**config.mk**
```make
export PLATFORM = ihp-sg13g2
export DESIGN_NAME = mem_wb_skid_stage
export DESIGN_NICKNAME = d
export VERILOG_FILES = /design/src/rtl/mem_wb_skid_stage.sv
export SDC_FILE = /design/constraint.sdc
export NUM_CORES = 1
export LEC_CHECK = 0
export BUFFER_PORTS_ARGS = -buffer_cell sg13g2_buf_2
export CAP_MARGIN = 20
export CORE_ASPECT_RATIO = 0.9
export CORE_MARGIN = 17
export CORE_UTILIZATION = 50
export CTS_BUF_LIST = sg13g2_buf_4 sg13g2_buf_8 sg13g2_buf_16
export DETAILED_ROUTE_END_ITERATION = 6
export PLACE_DENSITY = 0.75
export SLEW_MARGIN = 20
export SYNTH_ARGS = -nofsm -noshare
export SYNTH_HDL_FRONTEND = slang
export SYNTH_SLANG_ARGS = --single-unit
```
**constraint.sdc**
```tcl
create_clock -name clk_i -period 2.92 [get_ports clk_i]
set_input_delay 0.584 -clock clk_i [delete_from_list [all_inputs] [get_ports clk_i]]
set_output_delay 0.584 -clock clk_i [all_outputs]
set_load 0.005 [all_outputs]
```
**src/rtl/mem_wb_skid_stage.sv**
```systemverilog
// MEM/WB writeback register with a valid/ready handshake. A main and a skid entry
// absorb backpressure, so in_ready_o comes straight from a flop.
module mem_wb_skid_stage #(
    parameter int DATA_W = 32,
    parameter int RD_W   = 5,
    parameter int CNT_W  = 16
) (
    input  logic              clk_i,
    input  logic              rst_i,
    input  logic              flush_i,
    input  logic              in_valid_i,
    output logic              in_ready_o,
    input  logic              RegWrite_i,
    input  logic              MemtoReg_i,
    input  logic [DATA_W-1:0] ALUout_i,
    input  logic [DATA_W-1:0] Memout_i,
    input  logic [RD_W-1:0]   rd_addr_i,
    output logic              out_valid_o,
    input  logic              out_ready_i,
    output logic              RegWrite_o,
    output logic              MemtoReg_o,
    output logic [DATA_W-1:0] ALUout_o,
    output logic [DATA_W-1:0] Memout_o,
    output logic [RD_W-1:0]   rd_addr_o,
    output logic [CNT_W-1:0]  stall_cnt_o
);

    logic              main_valid_q, main_valid_d;
    logic              main_regwrite_q, main_regwrite_d;
    logic              main_memtoreg_q, main_memtoreg_d;
    logic [DATA_W-1:0] main_alu_q, main_alu_d;
    logic [DATA_W-1:0] main_mem_q, main_mem_d;
    logic [RD_W-1:0]   main_rd_q, main_rd_d;

    logic              skid_valid_q, skid_valid_d;
    logic              skid_regwrite_q, skid_regwrite_d;
    logic              skid_memtoreg_q, skid_memtoreg_d;
    logic [DATA_W-1:0] skid_alu_q, skid_alu_d;
    logic [DATA_W-1:0] skid_mem_q, skid_mem_d;
    logic [RD_W-1:0]   skid_rd_q, skid_rd_d;

    logic              in_ready_q, in_ready_d;
    logic [CNT_W-1:0]  stall_cnt_q, stall_cnt_d;

    logic in_xfer;
    logic out_xfer;

    assign in_xfer  = in_valid_i & in_ready_q;
    assign out_xfer = main_valid_q & out_ready_i;

    always_comb begin
        main_valid_d    = main_valid_q;
        main_regwrite_d = main_regwrite_q;
        main_memtoreg_d = main_memtoreg_q;
        main_alu_d      = main_alu_q;
        main_mem_d      = main_mem_q;
        main_rd_d       = main_rd_q;
        skid_valid_d    = skid_valid_q;
        skid_regwrite_d = skid_regwrite_q;
        skid_memtoreg_d = skid_memtoreg_q;
        skid_alu_d      = skid_alu_q;
        skid_mem_d      = skid_mem_q;
        skid_rd_d       = skid_rd_q;
        stall_cnt_d     = stall_cnt_q;

        if (flush_i) begin
            // Payload is left stale; only the valid bits matter after a flush.
            main_valid_d = 1'b0;
            skid_valid_d = 1'b0;
        end else if (!main_valid_q || out_xfer) begin
            if (skid_valid_q) begin
                main_valid_d    = 1'b1;
                main_regwrite_d = skid_regwrite_q;
                main_memtoreg_d = skid_memtoreg_q;
                main_alu_d      = skid_alu_q;
                main_mem_d      = skid_mem_q;
                main_rd_d       = skid_rd_q;
                skid_valid_d    = 1'b0;
            end else begin
                main_valid_d = in_xfer;
                if (in_xfer) begin
                    main_regwrite_d = RegWrite_i;
                    main_memtoreg_d = MemtoReg_i;
                    main_alu_d      = ALUout_i;
                    main_mem_d      = Memout_i;
                    main_rd_d       = rd_addr_i;
                end
            end
        end else if (in_xfer) begin
            skid_valid_d    = 1'b1;
            skid_regwrite_d = RegWrite_i;
            skid_memtoreg_d = MemtoReg_i;
            skid_alu_d      = ALUout_i;
            skid_mem_d      = Memout_i;
            skid_rd_d       = rd_addr_i;
        end

        in_ready_d = ~skid_valid_d;

        if (main_valid_q && !out_ready_i && (stall_cnt_q != {CNT_W{1'b1}})) begin
            stall_cnt_d = stall_cnt_q + 1'b1;
        end
    end

    always_ff @(posedge clk_i) begin
        if (rst_i) begin
            main_valid_q    <= 1'b0;
            main_regwrite_q <= 1'b0;
            main_memtoreg_q <= 1'b0;
            main_alu_q      <= '0;
            main_mem_q      <= '0;
            main_rd_q       <= '0;
            skid_valid_q    <= 1'b0;
            skid_regwrite_q <= 1'b0;
            skid_memtoreg_q <= 1'b0;
            skid_alu_q      <= '0;
            skid_mem_q      <= '0;
            skid_rd_q       <= '0;
            in_ready_q      <= 1'b1;
            stall_cnt_q     <= '0;
        end else begin
            main_valid_q    <= main_valid_d;
            main_regwrite_q <= main_regwrite_d;
            main_memtoreg_q <= main_memtoreg_d;
            main_alu_q      <= main_alu_d;
            main_mem_q      <= main_mem_d;
            main_rd_q       <= main_rd_d;
            skid_valid_q    <= skid_valid_d;
            skid_regwrite_q <= skid_regwrite_d;
            skid_memtoreg_q <= skid_memtoreg_d;
            skid_alu_q      <= skid_alu_d;
            skid_mem_q      <= skid_mem_d;
            skid_rd_q       <= skid_rd_d;
            in_ready_q      <= in_ready_d;
            stall_cnt_q     <= stall_cnt_d;
        end
    end

    // Bubbles and flushed slots must never reach the register file.
    assign out_valid_o = main_valid_q;
    assign RegWrite_o  = main_regwrite_q & main_valid_q;
    assign MemtoReg_o  = main_memtoreg_q;
    assign ALUout_o    = main_alu_q;
    assign Memout_o    = main_mem_q;
    assign rd_addr_o   = main_rd_q;
    assign in_ready_o  = in_ready_q;
    assign stall_cnt_o = stall_cnt_q;

endmodule

```
==> results.txt, run 1 <==
Outcome: complete, but fails checks
Failing checks: fanout limit
Clk Latency, worst-skew pair: 0.37 ns
Routability congestion estimate: 0.521
Most frequent cells in the layout: 167 x buf_2, 161 x dfrbpq_1, 161 x tiehi
Max-fanout violation count: 1
Sequential area share after synthesis: 56.6%
Final setup viols: 0
Grt ovf: 0
Wire length per cell: 23.0 um
Clk_skew: 0.00401 ns
Area delta synth->final: 30.7%
Final min period: 1.70 ns
Share of cells above drive strength 1: 18.4%
Multi-input gate area: 0.00554 mm2
Max-Cap Viols: 0
Top cells by area, synth: dfrbpq_1 57%, mux2_1 9.5%, nor2_1 7.8%
Worst-path clk slew: 0.03 ns
Commonest non-fill, non-tap cell in the layout: buf_2
Hold buffer count at cts: 0
Core Area: 0.0272 mm2
Post-synth cell types: 28
WP buf/inv: 3
Crit path max fanout: 8
Mapped Cells: 815
Slew @ Worst Pin: 0.484 ns
Residual DRC count: 0
Die Y: 192 um
Fmax: 589 MHz
Delay-heaviest family, CP: simple AND/OR/NAND/NOR gates
VDD IR max: 8.75 mV
Number of antenna diodes: 0
Fill cells: 1393
RSZ-0062 raised after global routing: no
Yosys warnings: 1
First drt pass iteration count: 4
Worst path cell trace: buf_2, nand2b_1, nor3_1, buf_2, buf_1, nand2_1, a21oi_1
Final Util: 67.0%
Post-Syn Area: 0.0139 mm2
HPWL after DPL: 21.3 mm
CP max stage delay: 0.44 ns
Die width: 210 um
Antenna-violating nets left: 0
Initial antenna violation count: 0
CP startpoint kind: input pin
CP Class: in -> reg
Total track usage: 9.22%
Vias/cell: 5.20
I/O Pins: 165
Vias: 6290
Critical-path top delay cell: nor3_1
Hold_ws: 0.297 ns
Final Hold Viols: 0
Tcrit/Tclk final: 58.1%
Vias in the first global route: 6801
H-tree Lvls: 5
Root Buffer: buf_8
Worst path arrival time: 1.93 ns
Initial Util: 51.2%
Final Max Slew Viols: 0
Final #Nets: 1286
Clock Tree Buf Depth: 3
P_leak: 0.658 uW
Site row count: 41
Req. time, crit path: 3.15 ns
Largest net degree at the start of global routing: 17
Mapped Avg Cell Area: 17.1 um2
Setup TNS: 0 ns
CTS Sinks: 161
Register bit count reported by yosys: 161
Die area: 0.0404 mm2
Post-CTS sizing: 0
Power density cells: 315 mW/mm2
Worst rel slew slack: 80.7%
Largest area contributor in the synthesized netlist: dfrbpq_1
First-pass GRT wire length: 43.7 mm
PortBufs: 164
CTS tree: built
Crit end category: flip-flop
Worst path most repeated cell: buf_2
Tapcells: 0
Worst min-delay path class: reg -> reg
Detailed Route Iter0 Violations: 254
Postcts setup bufs: 0
Total Wirelength: 27.8 mm
CTS buffer count: 49
Synth top area share: 56.6%
Sequential cell area: 0.00789 mm2
[path summary, 6_finish.rpt]
kind	start	to	slack, ns	depth (start not counted)
max reg2reg	out_valid_o	skid_mem_q[12]	1.27	6
min	skid_alu_q[29]	skid_alu_q[29]	0.30	2
min reg2reg	skid_alu_q[29]	skid_alu_q[29]	0.30	2
max	out_ready_i	skid_mem_q[12]	1.22	7
[layout make-up]
type,instances,share of cell area [%]
multi-input combinational,584,30.4
inverter,7,0.209
sequential,161,43.3
timing repair buffer,246,11.5
tie,161,6.41
clock inverter,1,0.0299
clock buffer,49,8.25
[cell families after synthesis]
kind of cell,after synthesis,synth area share [%]
AO/OA/AOI/OAI,97,6.45
buffers and inverters,69,3.68
flip-flops,161,56.6
multiplexers,74,9.64
other,1,0.0520
AND/OR/NAND/NOR,413,23.6
[per-layer routing]
| metal | up-vias | global-route usage (%) | share of wire, % | wire length [um] |
|---|---|---|---|---|
| Metal5 | - | 0 | 0 | 0 |
| Metal4 | 0 | 0 | 0.47 | 132 |
| Metal3 | 35 | 15.1 | 45 | 12500 |
| Metal2 | 2775 | 22.7 | 55 | 15200 |
| Metal1 | 3480 | - | - | - |
[power by group]
group,switching [uW],internal (uW),total [uW]
Combinational,156,127,283
Clock,731,1620,2360
Sequential,24.8,3080,3100
Total,912,4830,5740
[state kept, by name, summed over array words and instances, names as in the netlist, 5 cells and up]
register and count:
rd_addr_o 5, skid_alu_q 32, ALUout_o 32, Memout_o 32
stall_cnt_o 16, skid_rd_q 5, skid_mem_q 32
[through the flow]
stage | power, uW | instances | instance area (um2) | setup slack, ns
6_report | 5740 | 1209 | 18200 | 1.22
5_1_grt | 5890 | 1209 | 18200 | 1.04
4_1_cts | 5760 | 1209 | 18200 | 1.18
3_5_place_dp | 3400 | 1159 | 16700 | 0.817
3_3_place_gp | 3400 | 1159 | 16700 | 0.941
2_1_floorplan | 3270 | 975 | 15100 | 1.50
[worst register-to-register path, stage by stage (launching register included)]
cell      delay [ns]
dfrbpq_1        0.23
nand2b_1        0.23
nor3_1          0.44
buf_2           0.25
buf_1           0.20
nand2_1         0.09
a21oi_1         0.08
[synth_stat cells]
cell / count
dfrbpq_1: 161
nor2_1: 149
nand2_1: 148
a21oi_1: 81
nor3_1: 78
mux2_1: 73
buf_1: 48
buf_2: 14
o21ai_1: 12
or3_1: 8
inv_1: 7
nand3_1: 4
nand4_1: 4
nor2b_1: 4
a21oi_2: 3
and2_1: 3
nand2b_1: 3
nand3b_1: 3
nor4_1: 2
or2_1: 2
a21o_1: 1
and3_1: 1
and4_1: 1
mux2_2: 1
nor3_2: 1
nor4_2: 1
or4_2: 1
tiehi: 1
Power figures use the tool's default switching activity.
==> inputs of run 2 (changes only) <==
--- a/config.mk
+++ b/config.mk
@@ -12,7 +12,7 @@
 export CORE_UTILIZATION = 50
 export CTS_BUF_LIST = sg13g2_buf_4 sg13g2_buf_8 sg13g2_buf_16
 export DETAILED_ROUTE_END_ITERATION = 6
-export PLACE_DENSITY = 0.75
+export PLACE_DENSITY = 0.78
 export SLEW_MARGIN = 20
 export SYNTH_ARGS = -nofsm -noshare
 export SYNTH_HDL_FRONTEND = slang
==> constraint.sdc (replaced) <==
create_clock -name clk_i -period 1.45 [get_ports clk_i]
set_input_delay 0.29 -clock clk_i [delete_from_list [all_inputs] [get_ports clk_i]]
set_output_delay 0.29 -clock clk_i [all_outputs]
set_load 0.005 [all_outputs]
==> run 2 against run 1 <==
Effect of this change: the flow still finishes with violations (fanout limit); critical path depth is 1 lower; clock power up 100%; combinational power rose by 110%; sequential power rose by 100%; sequential share of layout area shrank 0.67 points.
==> results.txt, run 2 (synthesis results as in run 1) <==
R2r startpoint: out_valid_o
Share of cells above drive strength 1: 19.8%
Initial Util: 51.2%
Fmax: 767 MHz
Worst min-delay path class: in -> reg
Hold depth: 3
Root Buffer: buf_8
CP startpoint kind: flip-flop
CP Class: reg -> reg
First-pass GRT wire length: 44.8 mm
Req. time, crit path: 1.69 ns
Final setup viols: 0
Vias in the first global route: 6928
CTS buffer count: 49
CTS Sinks: 161
Outcome: complete, but fails checks
Flop2flop setup slack: 0.15 ns
Clk_skew: 0.0193 ns
Hold path start: Memout_i[11]
Max-fanout violation count: 1
Worst path arrival time: 1.54 ns
Area after DPL: 0.0170 mm2
Failing checks: fanout limit
First drt pass iteration count: 4
Total Wirelength: 28.6 mm
Initial antenna violation count: 0
Die area: 0.0404 mm2
R2R cell count: 6
Crit path max fanout: 8
Final Hold Viols: 0
Total track usage: 9.53%
Slew @ Worst Pin: 0.320 ns
Crit end category: flip-flop
HPWL after DPL: 22.4 mm
Launch point of the worst path: out_valid_o
Area delta synth->final: 32.8%
Final Max Slew Viols: 0
Fill cells: 1323
Tcrit/Tclk final: 89.9%
Final #Nets: 1308
Hold endpoint: skid_mem_q[11]
Tapcells: 0
Worst-path clk slew: 0.03 ns
Most frequent cells in the layout: 180 x buf_2, 161 x dfrbpq_1, 161 x tiehi
Core Area: 0.0272 mm2
PortBufs: 164
Max-Cap Viols: 0
Clock Tree Buf Depth: 3
Wire length per cell: 23.3 um
Worst rel slew slack: 87.2%
Postcts setup bufs: 0
Final Util: 68.0%
Vias: 6478
CTS tree: built
Die width: 210 um
Site row count: 41
Largest net degree at the start of global routing: 17
Die Y: 192 um
Routability congestion estimate: 0.521
Clk Latency, worst-skew pair: 0.38 ns
Final min period: 1.30 ns
Grt ovf: 0
Post-CTS sizing: 0
Antenna-violating nets left: 0
I/O Pins: 165
Hold buffer count at cts: 0
RSZ-0062 raised after global routing: no
Vias/cell: 5.26
VDD IR max: 11.7 mV
Worst r2r dst: Memout_o[22]
P_leak: 0.654 uW
Setup TNS: 0 ns
Cell area after layout: 0.0185 mm2
Commonest non-fill, non-tap cell in the layout: buf_2
Number of antenna diodes: 0
Power density cells: 624 mW/mm2
Hold_ws: 0.0903 ns
H-tree Lvls: 5
Detailed Route Iter0 Violations: 358
Residual DRC count: 0
==> run 2: cell count changes in the layout (fill, tap and decap cells not counted), sizes merged <==
cell / change
buf: +22
==> run 2: metrics by stage <==
stage               total power [uW]  setup WS [ns]  cells
floorplan                       6580          0.293    975
global placement                6870          0.132   1181
detailed placement              6880         0.0605   1181
CTS                            11600          0.137   1231
global route                   11900         0.0538   1231
finish                         11600          0.147   1231
==> run 2: worst max path at each step <==
stage | to | slack [ns] | cells past startpoint
finish | Memout_o[22] | 0.15 | 6
global route | stall_cnt_o[14] | 0.05 | 5
CTS | Memout_o[22] | 0.14 | 6
detailed placement | Memout_o[22] | 0.06 | 7
global placement | Memout_o[20] | 0.13 | 7
floorplan | stall_cnt_o[14] | 0.29 | 6
==> run 2: cell type report <==
cell class / count / area, um2 / share of cell area, %
timing repair buffer: 268 / 2380 / 12.8
inverter: 7 / 38.1 / 0.206
tie: 161 / 1170 / 6.31
clock buffer: 49 / 1500 / 8.12
multi-input combinational: 584 / 5540 / 29.9
sequential: 161 / 7890 / 42.6
clock inverter: 1 / 5.44 / 0.0294
==> run 2: layer usage <==
metal	routed length [um]	GRT usage [%]
Metal2	15300	23.8
Metal3	12600	15.1
Metal4	664	0.269
Metal5	0	0
==> run 2: critical path, cell delays in order (launching register included) <==
cell and delay [ns]:
dfrbpq_1 0.24, nor2b_1 0.23, or3_1 0.24, buf_8 0.13
buf_1 0.16, nor2_1 0.07, nor3_1 0.11
==> run 2: report_power, final <==
part           internal, uW  total [uW]  switching, uW
clock network          3270        4720           1450
logic                   276         598            322
registers              6190        6240           49.8
==> inputs of run 3 (changes only) <==
--- a/config.mk
+++ b/config.mk
@@ -5,14 +5,14 @@
 export SDC_FILE = /design/constraint.sdc
 export NUM_CORES = 1
 export LEC_CHECK = 0
-export BUFFER_PORTS_ARGS = -buffer_cell sg13g2_buf_2
 export CAP_MARGIN = 20
 export CORE_ASPECT_RATIO = 0.9
 export CORE_MARGIN = 17
 export CORE_UTILIZATION = 50
 export CTS_BUF_LIST = sg13g2_buf_4 sg13g2_buf_8 sg13g2_buf_16
 export DETAILED_ROUTE_END_ITERATION = 6
-export PLACE_DENSITY = 0.78
+export DONT_BUFFER_PORTS = 1
+export PLACE_DENSITY = 0.71
 export SLEW_MARGIN = 20
 export SYNTH_ARGS = -nofsm -noshare
 export SYNTH_HDL_FRONTEND = slang
==> run 3 against run 2 <==
Effect of this change: the flow finishes with violations (hold timing, fanout limit); sequential share of layout area increased by 3.4 points; setup slack improved by 0.0010 ns; count of clock-buffer cells in the layout unchanged; clock skew decreased by 0.0055 ns; clock power about the same; cell count decreased by 14%; power decreased by 1.6%; register-to-register slack about the same; critical path depth decreased by 1; global-route usage decreased by 0.50 points; largest power group unchanged.
==> results.txt, run 3 (synthesis results as in run 1) <==
Tcrit/Tclk final: 89.8%
Initial antenna violation count: 0
Area after DPL: 0.0153 mm2
H-tree Lvls: 5
Cell Int Power: 9640 uW
CTS tree: built
Worst path arrival time: 1.55 ns
Worst min-delay path class: in -> reg
Die Y: 192 um
First drt pass iteration count: 4
Fmax: 768 MHz
Core Area: 0.0272 mm2
Site row count: 41
Slew @ Worst Pin: 0.337 ns
Setup ws final: 0.148 ns
CP Class: reg -> reg
Final Util: 63.0%
Placed Instances: 987
Number of antenna diodes: 0
Total Wirelength: 27.7 mm
Routability congestion estimate: 0.527
Die width: 210 um
Most frequent cells in the layout: 161 x tiehi, 160 x dfrbpq_1, 149 x nor2_1
CTS Sinks: 161
WP buf/inv: 1
Pre-CTS worst setup slack: -0.216 ns
Total track usage: 9.03%
Vias in the first global route: 6034
Crit end category: flip-flop
Commonest non-fill, non-tap cell in the layout: tiehi
Worst path cell trace: nand4_1, buf_2, or4_2, nor2_1, mux2_1
Fill cells: 1361
VDD IR max: 13.0 mV
Root Buffer: buf_8
Power density cells: 663 mW/mm2
PortBufs: 0
Antenna-violating nets left: 0
Delay-heaviest family, CP: simple AND/OR/NAND/NOR gates
Vias/cell: 5.64
Outcome: complete, but fails checks
Residual DRC count: 0
Setup TNS: 0 ns
Clk_skew: 0.0138 ns
RSZ-0062 raised after global routing: no
Share of cells above drive strength 1: 7.84%
Die area: 0.0404 mm2
Final #Nets: 1136
Largest net degree at the start of global routing: 157
First-pass GRT wire length: 41.8 mm
Sw Share: 15.2%
Comb pwr share: 3.3%
CTS buffer count: 49
P_leak: 0.725 uW
Register share of total power: 55.1%
Critical-path top delay cell: or4_2
Detailed Route Iter0 Violations: 289
Wire length per cell: 26.2 um
Sequential cell area: 0.00789 mm2
CP startpoint kind: flip-flop
Initial Util: 51.2%
Clk Latency, worst-skew pair: 0.38 ns
Clock Power Share: 41.6%
Final setup viols: 0
Failing checks: hold timing, fanout limit
Clock Tree Buf Depth: 3
Cell area after layout: 0.0172 mm2
Vias: 5968
Crit path max fanout: 8
Worst rel slew slack: 86.6%
CP max stage delay: 0.30 ns
Tapcells: 0
Final Max Slew Viols: 0
Req. time, crit path: 1.70 ns
Non-Filler Instances: 1059
Final min period: 1.30 ns
Switching power: 1730 uW
Worst-path clk slew: 0.03 ns
Multi-input gate area: 0.00556 mm2
HPWL after DPL: 20.0 mm
Area delta synth->final: 23.1%
I/O Pins: 165
Max-Cap Viols: 0
Max-fanout violation count: 1
Grt ovf: 0
Final Hold Viols: 1
Hold_ws: -0.00342 ns
-- run 3: path summary, 6_finish.rpt --
kind                                      from              end  slack, ns  cells past startpoint
worst max-delay path            stall_cnt_o[2]  stall_cnt_o[14]       0.15                      5
worst min-delay path                     rst_i   skid_alu_q[13]     -0.003                      1
worst max register to register  stall_cnt_o[2]  stall_cnt_o[14]       0.15                      5
worst min register to register   skid_mem_q[0]    skid_mem_q[0]       0.30                      2
-- run 3: power by group through the flow --
stage	clock (uW)	combinational, uW	sequential (uW)
final	4730	378	6270
after global routing	4990	429	6280
after CTS	4790	327	6280
after detailed placement	0	323	6320
after global placement	0	316	6320
after floorplan	0	294	6280
-- run 3: layer usage --
metal | routed length (um) | vias to the layer above | GRT usage [%] | share of wire (%)
Metal5 | 0 | - | 0 | 0
Metal2 | 14900 | 2705 | 22.1 | 54
Metal4 | 483 | 0 | 0.0561 | 1.7
Metal3 | 12400 | 79 | 14.8 | 45
Metal1 | - | 3184 | - | -
-- run 3: worst register-to-register path: stages, from the launching register on --
cell	delay, ns
dfrbpq_1	0.25
nand4_1	0.15
buf_2	0.15
or4_2	0.30
nor2_1	0.15
mux2_1	0.19
-- run 3: metrics by stage --
step / power [uW] / hold WS [ns]
5_1_grt: 11700 / 0.000398
6_report: 11400 / -0.00342
3_5_place_dp: 6650 / 0.290
2_1_floorplan: 6580 / 0.278
3_3_place_gp: 6640 / 0.285
4_1_cts: 11400 / 0.00321
-- run 3: repair_timing --
action | CTS | global route
resized for setup | 4 | 4
endpoints found under the hold margin | 0 | 22
pin swaps | 1 | 1
hold buffers | 0 | 22
setup buffers | 0 | 1
endpoints found under the setup margin | 20 | 10
-- run 3: cell type report --
cell class / count / area share, %
clock buffers: 49 / 8.76
clock inverters: 1 / 0.0317
inverters: 7 / 0.222
multi-input cells: 584 / 32.4
flip-flops and latches: 161 / 46.0
tie cells: 161 / 6.81
repair buffers: 96 / 5.81
